File: config.mk
export PLATFORM = asap7
export DESIGN_NAME = hamming_encoder_7_4_stream
export DESIGN_NICKNAME = d
export VERILOG_FILES = /design/src/rtl/hamming_encoder_7_4_stream.sv
export SDC_FILE = /design/constraint.sdc
export NUM_CORES = 1
export LEC_CHECK = 0
export ABC_AREA = 1
export BUFFER_PORTS_ARGS = -buffer_cell BUFx2_ASAP7_75t_R
export CORE_MARGIN = 1
export CORE_UTILIZATION = 30
export CORNER = BC
export CTS_BUF_LIST = BUFx4_ASAP7_75t_R
export CTS_CLUSTER_DIAMETER = 10
export DETAILED_ROUTE_END_ITERATION = 8
export GPL_TIMING_DRIVEN = 0
export PLACE_DENSITY = 0.57
export SKIP_LAST_GASP = 1
export SYNTH_ARGS = -nofsm -noshare
export SYNTH_HDL_FRONTEND = slang
export SYNTH_SLANG_ARGS = --single-unit
export TNS_END_PERCENT = 100
File: constraint.sdc
# times in ps, capacitances in fF
create_clock -name clk -period 170 [get_ports clk]
set_input_delay 34 -clock clk [delete_from_list [all_inputs] [get_ports clk]]
set_output_delay 34 -clock clk [all_outputs]
set_load 0.5 [all_outputs]
File: src/rtl/hamming_encoder_7_4_stream.sv
// Streaming Hamming(7,4) encoder. Each accepted byte becomes two 7-bit
// codewords: the low nibble first, then the high nibble (out_last=1).
// An optional single-bit error can be injected into both codewords of a
// byte for exercising downstream decoders.
module hamming_encoder_7_4_stream (
    input  logic        clk,
    input  logic        rst,
    input  logic        in_valid,
    output logic        in_ready,
    input  logic [7:0]  in_byte,
    input  logic [2:0]  inject_pos,
    output logic        out_valid,
    input  logic        out_ready,
    output logic [6:0]  out_codeword,
    output logic        out_last,
    output logic [15:0] cw_count
);

    typedef enum logic [1:0] {
        IDLE = 2'd0,
        LO   = 2'd1,
        HI   = 2'd2
    } state_t;

    state_t      state_q, state_d;
    logic [3:0]  hi_nib_q, hi_nib_d;   // only the high nibble outlives the accept cycle
    logic [2:0]  inj_q, inj_d;
    logic [6:0]  cw_q, cw_d;
    logic        last_q, last_d;
    logic        valid_q, valid_d;
    logic [15:0] cnt_q, cnt_d;

    logic        in_xfer;
    logic        out_xfer;

    // Layout: {d3, d2, d1, P4, d0, P2, P1}, bit 0 = P1.
    function automatic logic [6:0] encode(input logic [3:0] d);
        logic p1, p2, p4;
        p1 = d[0] ^ d[1] ^ d[3];
        p2 = d[0] ^ d[2] ^ d[3];
        p4 = d[1] ^ d[2] ^ d[3];
        return {d[3], d[2], d[1], p4, d[0], p2, p1};
    endfunction

    // Injection is applied after parity generation, so the codeword carries
    // a genuine single-bit error at position pos (1-based).
    function automatic logic [6:0] inject(input logic [6:0] cw, input logic [2:0] pos);
        if (pos == 3'd0)
            return cw;
        return cw ^ (7'd1 << (pos - 3'd1));
    endfunction

    // Ready while idle, or while the final codeword of a byte is leaving,
    // which lets back-to-back bytes stream with no bubble.
    always_comb begin
        in_ready = ~rst & ((state_q == IDLE) | ((state_q == HI) & out_ready));
    end

    assign out_valid    = valid_q;
    assign out_codeword = cw_q;
    assign out_last     = last_q;
    assign cw_count     = cnt_q;

    assign in_xfer  = in_valid & in_ready;
    assign out_xfer = valid_q & out_ready;

    // Next-state / next-output computation for the three-state sequencer.
    always_comb begin
        state_d  = state_q;
        hi_nib_d = hi_nib_q;
        inj_d    = inj_q;
        cw_d     = cw_q;
        last_d   = last_q;
        valid_d  = valid_q;
        cnt_d    = out_xfer ? cnt_q + 16'd1 : cnt_q;

        case (state_q)
            IDLE: begin
                if (in_xfer) begin
                    state_d  = LO;
                    hi_nib_d = in_byte[7:4];
                    inj_d    = inject_pos;
                    cw_d     = inject(encode(in_byte[3:0]), inject_pos);
                    last_d   = 1'b0;
                    valid_d  = 1'b1;
                end
            end
            LO: begin
                if (out_xfer) begin
                    state_d = HI;
                    cw_d    = inject(encode(hi_nib_q), inj_q);
                    last_d  = 1'b1;
                end
            end
            HI: begin
                if (out_xfer) begin
                    if (in_xfer) begin
                        state_d  = LO;
                        hi_nib_d = in_byte[7:4];
                        inj_d    = inject_pos;
                        cw_d     = inject(encode(in_byte[3:0]), inject_pos);
                        last_d   = 1'b0;
                        valid_d  = 1'b1;
                    end else begin
                        // codeword and last are left as-is while idle
                        state_d = IDLE;
                        valid_d = 1'b0;
                    end
                end
            end
            default: begin
                state_d = IDLE;
                valid_d = 1'b0;
            end
        endcase
    end

    // State and output registers; reset drops any pending codewords.
    always_ff @(posedge clk) begin
        if (rst) begin
            state_q  <= IDLE;
            hi_nib_q <= 4'h0;
            inj_q    <= 3'd0;
            cw_q     <= 7'd0;
            last_q   <= 1'b0;
            valid_q  <= 1'b0;
            cnt_q    <= 16'd0;
        end else begin
            state_q  <= state_d;
            hi_nib_q <= hi_nib_d;
            inj_q    <= inj_d;
            cw_q     <= cw_d;
            last_q   <= last_d;
            valid_q  <= valid_d;
            cnt_q    <= cnt_d;
        end
    end

endmodule
==> results.sh, run 1 <==
export IMPL_root_buffer="BUFx4"
export IMPL_syn_area_per_cell_um2=0.116
export IMPL_io_pins=41
export IMPL_period_needed_ps=166
export IMPL_tightest_slew_ps=78.2
export IMPL_nFillCells=626
export IMPL_rr_worst_depth=8
export IMPL_cts_max_level=2
export IMPL_grt_usage=0.0515
export IMPL_syn_area_um2=36.5
export IMPL_cts_buffers=5
export IMPL_p_per_area_nw_per_um2=16100
export IMPL_synth_warnings=1
export IMPL_postSynthCellCount=315
export IMPL_die_h_um=13.0
export IMPL_via_per_inst=5.49
export IMPL_vias=2460
export IMPL_synthToLayoutAreaGrowth_pct=18.4
export IMPL_end_kind="primary output"
export IMPL_clkLatencyLatePin_ps=42
export IMPL_r2r_end="out_codeword[4]$_SDFFE_PP0P_"
export IMPL_slew_limit_headroom=0.756
export IMPL_min_from="rst"
export IMPL_ys_ff_latch=34
export IMPL_multi_input_area_um2=23.0
export IMPL_path_max_fanout=3
export IMPL_layout_commonest_cell="INVx1"
export IMPL_reg2reg_from="state_q[0]$_SDFFE_PP0P_"
export IMPL_fin_cells=448
export IMPL_clk_pin_slew_ps=16
export IMPL_critical_path_class="reg -> out"
export IMPL_fin_ws_ps=4.43
export IMPL_skew_ps=1.87
export IMPL_area_sequential_um2=9.94
export IMPL_synthesis_nets=330
export IMPL_wire_per_inst_um=1.45
export IMPL_rsz0062_at_grt="yes"
export IMPL_rows=40
export IMPL_cp_required_ps=136
export IMPL_ys_types=26
export IMPL_die_x_um=13.0
export IMPL_grt_ovfl_total=0
export IMPL_dp_cells=433
export IMPL_seq_area_frac_synth=0.272
export IMPL_grt_pass1_wl_um=1090
export IMPL_dieArea_um2=170
export IMPL_min_path_type="in -> reg"
export IMPL_first_global_vias=2393
export IMPL_status="finished, final reports clean"
export IMPL_ir_drop_uv=5480
export IMPL_leakagePower_nw=25.9
export IMPL_drive_gt1_frac=0.302
export IMPL_post_route_period_util=0.974
export IMPL_routed_wl_um=649
export IMPL_min_path_cells=2
export IMPL_n_antenna_cell=0
export IMPL_hold_viol_final=0
export IMPL_drv_cap=0
export IMPL_cts_sinks=34
export IMPL_fmax_mhz=6040
export IMPL_drc=0
export IMPL_critPathLaunchType="flip-flop"
export IMPL_final_util=0.365
export IMPL_finalSetupViolations=0
export IMPL_whs_endpoint="cw_count[8]$_SDFFE_PP0P_"
export IMPL_drtIter0Drc=17
export IMPL_arrival_ps=132
export IMPL_final_nets=384
export IMPL_cts_hold_fix_buffers=0
export IMPL_drt_antenna_violating_nets=0
export IMPL_slew_viol_final=0
export IMPL_portBuffers=38
export IMPL_tritoncts="done"
export IMPL_reg2reg_slack_ps=5
export IMPL_layout_common_cells="INVx1 (54), AOI21x1 (44), NOR2x1 (42), BUFx2 (41), NAND2x1 (37)"
export IMPL_dp_slack_ps=-8.57
export IMPL_gp_congestion=0.494
export IMPL_core_area_um2=118
export IMPL_drt_pass1_iterations=2
export IMPL_dp_final_hpwl_um=531
export IMPL_grt_max_degree=11
export IMPL_cts_max_path_buffers=2
export IMPL_start_util=0.308
==> worst max-delay path by stage <==
| stage | from | endpoint | slack [ps] | cells past startpoint |
|---|---|---|---|---|
| after floorplan | cw_count[0]$_SDFFE_PP0P_ | cw_count[8]$_SDFFE_PP0P_ | 3 | 6 |
| after global placement | cw_count[0]$_SDFFE_PP0P_ | cw_count[8]$_SDFFE_PP0P_ | -8 | 6 |
| after detailed placement | cw_count[0]$_SDFFE_PP0P_ | cw_count[8]$_SDFFE_PP0P_ | -9 | 6 |
| after CTS | out_valid$_SDFFE_PP0P_ | hi_nib_q[1]$_SDFFE_PP0P_ | 0.5 | 9 |
| after global routing | state_q[0]$_SDFFE_PP0P_ | out_codeword[4]$_SDFFE_PP0P_ | -3 | 8 |
| final | state_q[1]$_SDFFE_PP0P_ | in_ready | 4 | 4 |
==> worst max-delay path, stage by stage (launching register included) <==
cell      delay (ps)
DFFHQNx1          42
INVx2             10
NAND2x1           11
AND2x2            15
BUFx3             11
==> power by group <==
part	total [mW]	switching (mW)	internal (mW)
sequential	0.329	0.0109	0.318
combinational	0.192	0.101	0.0911
clock	0.175	0.102	0.0726
total	0.696	0.214	0.482
==> flip-flops by register name, summed over array words and instances, names as in the netlist <==
| signal | flops |
|---|---|
| hi_nib_q | 4 |
| inj_q | 3 |
| cw_count | 16 |
| state_q | 2 |
| out_last | 1 |
| out_valid | 1 |
| out_codeword | 7 |
==> layer usage <==
layer	track usage	wire [um]	up-vias
M5	0.0220	30	0
M1	-	-	1086
M3	0.0965	308	67
M7	0	0	-
M2	0.115	277	1278
M4	0.0191	32	29
M6	0	0	0
==> through the flow <==
stage / hold slack [ps] / total power [mW] / setup TNS, ps / area [um^2]
3_5_place_dp: 41.5 / 0.526 / -39.5 / 41.6
5_1_grt: 0.454 / 0.720 / -9.56 / 43.2
4_1_cts: 1.55 / 0.699 / 0 / 42.9
3_3_place_gp: 40.9 / 0.525 / -32.8 / 41.6
6_report: 2.07 / 0.696 / 0 / 43.2
2_1_floorplan: 36.5 / 0.495 / 0 / 36.5
==> what timing repair did <==
item | 4_1_cts | 5_1_grt
setup buffers | 6 | 3
endpoints found under the hold margin | 0 | 0
setup endpoints to repair | 5 | 8
pin swaps | 1 | 1
resized for setup | 2 | 5
==> synth_stat cells <==
master    instances  area [um^2]
AND3x1           13         1.14
NAND2x1          38         3.32
NAND2x2           2        0.292
NOR2x2            3        0.437
INVx3             1       0.0729
BUFx6f            1        0.146
DFFHQNx1         34         9.91
INVx4             1       0.0875
AOI21x1          44         5.13
BUFx3             1       0.0875
OAI21x1          25         2.92
AND2x2            5        0.437
BUFx12f           1        0.262
NOR2x1           43         3.76
OR4x1             1        0.102
NAND3x1           2        0.321
INVx1            57         2.49
BUFx2             4        0.292
AO21x1            6        0.525
NAND3x2           1        0.292
AOI22x1           1        0.146
OR2x2             1       0.0875
BUFx4f            2        0.233
OA211x2           1        0.117
XOR2x2           19         3.05
OA21x2            8        0.816
==> cell families after synthesis <==
logic type | after synthesis | share of synthesized area
simple gates | 109 | 0.279
compound gates | 85 | 0.265
xor+xnor | 19 | 0.0835
buf+inv | 68 | 0.101
flops | 34 | 0.272
==> layout make-up <==
cell class	count	area share
buffer	9	0.0236
tap	80	0.0540
clock buffer	5	0.0118
timing repair buffer	47	0.0840
sequential	34	0.230
multi-input combinational	213	0.533
clock inverter	1	0.00135
inverter	59	0.0624
(Power assumes the default switching activity.)
==> run 2: changes to the inputs <==
PLACE_DENSITY = not set   (was 0.57)
PLACE_DENSITY_LB_ADDON = 0.08   (was not set)
TNS_END_PERCENT = not set   (was 100)
==> run 2 against run 1 <==
  * Clock skew increased by 0.34 ps
  * Non-clock buffer count increased by 2
  * Fmax decreased by 1.9%
  * Clock power increased by 14%
  * Critical endpoint is now hi_nib_q[2]$_SDFFE_PP0P_
  * Largest power group unchanged
==> results.sh, run 2 (same netlist as run 1, synthesis figures left out) <==
export IMPL_status="finished, final reports clean"
export IMPL_first_global_vias=2515
export IMPL_min_path_type="in -> reg"
export IMPL_dp_slack_ps=-9.23
export IMPL_final_nets=386
export IMPL_start_util=0.308
export IMPL_die_h_um=13.0
export IMPL_dp_cells=433
export IMPL_fin_ws_ps=1.19
export IMPL_largest_reg_flops=16
export IMPL_hold_viol_final=0
export IMPL_clkLatencyLatePin_ps=42
export IMPL_multi_input_area_um2=23.0
export IMPL_wire_per_inst_um=1.52
export IMPL_core_area_um2=118
export IMPL_tritoncts="done"
export IMPL_drv_cap=0
export IMPL_rows=40
export IMPL_rr_worst_depth=10
export IMPL_fin_tns_setup_ps=0
export IMPL_final_util=0.368
export IMPL_clk_pin_slew_ps=17
export IMPL_fmax_mhz=5920
export IMPL_cts_sinks=34
export IMPL_io_pins=41
export IMPL_slew_limit_headroom=0.752
export IMPL_reg2reg_slack_ps=1
export IMPL_finalSetupViolations=0
export IMPL_portBuffers=38
export IMPL_via_per_inst=5.49
export IMPL_critical_path_class="reg -> reg"
export IMPL_end_kind="flip-flop"
export IMPL_drtIter0Drc=29
export IMPL_placed_area_um2=41.6
export IMPL_vias=2481
export IMPL_dieArea_um2=170
export IMPL_synthToLayoutAreaGrowth_pct=19.3
export IMPL_critPathLaunchType="flip-flop"
export IMPL_power_uw=722
export IMPL_root_buffer="BUFx4"
export IMPL_cts_buffers=5
export IMPL_arrival_ps=202
export IMPL_grt_pass1_wl_um=1120
export IMPL_area_sequential_um2=9.97
export IMPL_grt_ovfl_total=0
export IMPL_worstPathCellList="BUFx3 -> INVx3 -> NAND2x2 -> NAND2x2 -> NOR2x2 -> NOR2x2 -> INVx4 -> BUFx12f -> OAI21x1 -> AOI21x1"
export IMPL_drc=0
export IMPL_period_needed_ps=169
export IMPL_cts_hold_fix_buffers=0
export IMPL_critical_path_slowest_cell="DFFHQNx1"
export IMPL_hold_ws_ps=3.93
export IMPL_drt_pass1_iterations=4
export IMPL_nFillCells=644
export IMPL_dp_final_hpwl_um=554
export IMPL_slew_viol_final=0
export IMPL_p_per_area_nw_per_um2=16600
export IMPL_grt_max_degree=11
export IMPL_skew_ps=2.21
export IMPL_drive_gt1_frac=0.312
export IMPL_rsz0062_at_grt="yes"
export IMPL_layout_common_cells="INVx1 (55), AOI21x1 (44), BUFx2 (42), NOR2x1 (42), NAND2x1 (37)"
export IMPL_min_path_cells=2
export IMPL_grt_usage=0.0530
export IMPL_cp_required_ps=204
export IMPL_drt_antenna_violating_nets=0
export IMPL_max_stage_delay_ps=41
export IMPL_layout_commonest_cell="INVx1"
export IMPL_leakagePower_nw=26.2
export IMPL_gp_congestion=0.508
export IMPL_ir_drop_uv=5550
export IMPL_tightest_slew_ps=79.4
export IMPL_cts_max_path_buffers=2
export IMPL_n_antenna_cell=0
export IMPL_cts_max_level=2
export IMPL_path_max_fanout=10
export IMPL_die_x_um=13.0
export IMPL_routed_wl_um=686
export IMPL_fin_area_um2=43.5
export IMPL_post_route_period_util=0.993
export IMPL_fin_cells=452
run 2: changes by cell type in the layout (fill, tap and decap cells not counted), sizes merged:
cell	change
INV	+1
BUF	+3
run 2: power by group:
| group | internal (mW) | switching [mW] | leakage [nW] |
|---|---|---|---|
| logic | 0.0924 | 0.102 | 19.9 |
| registers | 0.318 | 0.0103 | 5.75 |
| clock network | 0.0881 | 0.111 | 0.522 |
run 2: timing repair:
item / CTS / global route
setup endpoints to repair: 7 / 13
setup buffers: 6 / 4
pin swaps: 2 / 1
gates resized for setup: 2 / 6
endpoints found under the hold margin: 0 / 0
cloned: 0 / 1
run 2: per-layer routing:
| metal | wire length [um] | track usage |
|---|---|---|
| M6 | 0 | 0 |
| M2 | 267 | 0.106 |
| M4 | 36 | 0.0196 |
| M3 | 355 | 0.113 |
| M5 | 26 | 0.0190 |
| M7 | 0 | 0 |
run 2: critical path, delay by kind of cell (launching register included):
family / cells / cell delay, ps
AO/OA/AOI/OAI: 2 / 19
flip-flops: 1 / 41
AND/OR/NAND/NOR: 4 / 49
buffers and inverters: 4 / 48
run 2: final cells by class:
type / instances / share of cell area
buffer: 9 / 0.0234
sequential: 34 / 0.229
clock buffer: 6 / 0.0141
multi-input combinational: 213 / 0.528
clock inverter: 2 / 0.00268
tap: 80 / 0.0536
inverter: 59 / 0.0616
timing repair buffer: 49 / 0.0871
run 2: path summary, 6_finish.rpt:
kind,from,endpoint
setup / recovery,out_valid$_SDFFE_PP0P_,hi_nib_q[2]$_SDFFE_PP0P_
hold / removal,rst,cw_count[8]$_SDFFE_PP0P_
setup reg to reg,out_valid$_SDFFE_PP0P_,hi_nib_q[2]$_SDFFE_PP0P_
hold reg to reg,hi_nib_q[2]$_SDFFE_PP0P_,hi_nib_q[2]$_SDFFE_PP0P_
==> run 3: changes to the inputs <==
SETUP_SLACK_MARGIN = 20.0   (was not set)
==> run 3 against run 2 <==
  * The flow now finishes with violations (negative setup slack)
  * Final cell count up 6.6%
  * Total power up 0.43%
  * Combinational power about the same
  * Sequential cell count unchanged
  * Largest cell class unchanged
==> results.sh, run 3 (same netlist as run 1, synthesis figures left out) <==
export IMPL_core_area_um2=118
export IMPL_wire_per_inst_um=1.53
export IMPL_grt_use_m2=0.144
export IMPL_path_max_fanout=3
export IMPL_die_x_um=13.0
export IMPL_drtIter0Drc=18
export IMPL_cp_required_ps=136
export IMPL_slew_limit_headroom=0.755
export IMPL_fin_cells=482
export IMPL_rr_worst_depth=9
export IMPL_switching_share=0.310
export IMPL_r2r_end="hi_nib_q[1]$_SDFFE_PP0P_"
export IMPL_dieArea_um2=170
export IMPL_via_per_inst=5.55
export IMPL_grt_busiest_layer="M2"
export IMPL_reg2reg_slack_ps=4
export IMPL_status="complete, but fails checks"
export IMPL_finalSetupViolations=1
export IMPL_fin_area_um2=47.4
export IMPL_clk_pin_slew_ps=19
export IMPL_cts_max_level=2
export IMPL_gr_usage_m3=0.0985
export IMPL_leakagePower_nw=32.2
export IMPL_violations="negative setup slack"
export IMPL_slew_viol_final=0
export IMPL_grt_max_degree=12
export IMPL_tritoncts="done"
export IMPL_tightest_slew_ps=78.4
export IMPL_cts_sinks=34
export IMPL_multi_input_area_um2=23.5
export IMPL_fmax_mhz=5850
export IMPL_p_switching_uw=225
export IMPL_rows=40
export IMPL_drt_pass1_iterations=2
export IMPL_min_from="rst"
export IMPL_rsz0062_at_grt="yes"
export IMPL_end_kind="primary output"
export IMPL_layout_common_cells="BUFx3 (48), AOI21x1 (44), INVx1 (41), NAND2x1 (36), NOR2x1 (36)"
export IMPL_largest_reg_flops=16
export IMPL_clkLatencyLatePin_ps=43
export IMPL_vias=2673
export IMPL_comb_power_share=0.273
export IMPL_p_per_area_nw_per_um2=15300
export IMPL_arrival_ps=137
export IMPL_min_path_type="in -> reg"
export IMPL_dp_cells=433
export IMPL_reg2reg_from="state_q[1]$_SDFFE_PP0P_"
export IMPL_seq_power_share=0.453
export IMPL_post_route_period_util=1.01
export IMPL_cts_max_path_buffers=2
export IMPL_grt_ovfl_total=0
export IMPL_critPathLaunchType="flip-flop"
export IMPL_period_needed_ps=171
export IMPL_dp_final_hpwl_um=573
export IMPL_first_global_vias=2577
export IMPL_cp_startpoint="state_q[1]$_SDFFE_PP0P_"
export IMPL_placed_area_um2=41.9
export IMPL_critical_path_class="reg -> out"
export IMPL_root_buffer="BUFx4"
export IMPL_grt_usage=0.0566
export IMPL_area_sequential_um2=10.0
export IMPL_drv_cap=0
export IMPL_synthToLayoutAreaGrowth_pct=29.9
export IMPL_skew_ps=3.33
export IMPL_grt_pass1_wl_um=1200
export IMPL_drc=0
export IMPL_hold_viol_final=0
export IMPL_grt_use_m4=0.0196
export IMPL_final_nets=416
export IMPL_worstSetupEndpoint="in_ready"
export IMPL_portBuffers=38
export IMPL_cts_buffers=5
export IMPL_n_antenna_cell=0
export IMPL_drive_gt1_frac=0.425
export IMPL_ir_drop_uv=7710
export IMPL_io_pins=41
export IMPL_die_h_um=13.0
export IMPL_pwr_share_clk=0.274
export IMPL_gp_congestion=0.513
export IMPL_internal_power_uw=500
export IMPL_start_util=0.308
export IMPL_fin_ws_ps=-0.859
export IMPL_routed_wl_um=738
export IMPL_layout_commonest_cell="BUFx3"
export IMPL_drt_antenna_violating_nets=0
export IMPL_nFillCells=642
[run 3: changes by cell type in the layout (fill, tap and decap cells not counted), sizes merged]
cell and change:
BUF +30
[run 3: worst min-delay path by stage]
stage	slack, ps	cells past startpoint	endpoint
final	2	2	cw_count[8]$_SDFFE_PP0P_
after global routing	3	2	cw_count[8]$_SDFFE_PP0P_
after CTS	2	2	cw_count[8]$_SDFFE_PP0P_
after detailed placement	43	1	hi_nib_q[2]$_SDFFE_PP0P_
after global placement	42	1	hi_nib_q[2]$_SDFFE_PP0P_
after floorplan	37	2	hi_nib_q[0]$_SDFFE_PP0P_
[run 3: final cells by class]
type                    instances  share of cell area
repair buffers                 79               0.144
clock buffers                   6              0.0129
inverters                      59              0.0612
plain buffers                   9              0.0231
clock inverters                 2             0.00246
well taps                      80              0.0492
multi-input cells             213               0.496
flip-flops and latches         34               0.212
[run 3: routing by layer]
layer	vias to the layer above	share of wire	wire [um]
M2	1417	0.48	353
M6	0	0	0
M1	1152	-	-
M5	0	0.035	26
M7	-	0	0
M4	26	0.050	37
M3	78	0.43	320
[run 3: per-stage QoR]
step                hold slack [ps]  setup WS [ps]  TNS [ps]   util  power, mW
floorplan                      36.5           8.07         0      -      0.495
global placement               41.6          -5.30     -11.5  0.354      0.526
detailed placement             42.7          -5.00     -12.9  0.354      0.527
CTS                            2.15         0.0136         0  0.391      0.730
global route                   2.60          -5.77     -27.2  0.400      0.750
finish                         2.43         -0.859    -0.859  0.400      0.725
[run 3: worst max-delay path: stages (launching register included)]
cell and delay [ps]:
DFFHQNx1 45, INVx2 13, NAND2x2 10, AND2x2 15, BUFx3 11
[run 3: power groups by stage]
stage	combinational [mW]	sequential (mW)	clock, mW
2_1_floorplan	0.156	0.339	0
3_3_place_gp	0.186	0.340	0
3_5_place_dp	0.187	0.341	0
4_1_cts	0.200	0.329	0.201
5_1_grt	0.209	0.329	0.212
6_report	0.198	0.329	0.199
[run 3: what timing repair did]
| item | 4_1_cts | 5_1_grt |
|---|---|---|
| gates cloned | 1 | 0 |
| setup buffers | 32 | 8 |
| hold buffers | 0 | 0 |
| gates resized for setup | 27 | 16 |
| pin swaps | 16 | 14 |
| setup endpoints to repair | 44 | 44 |
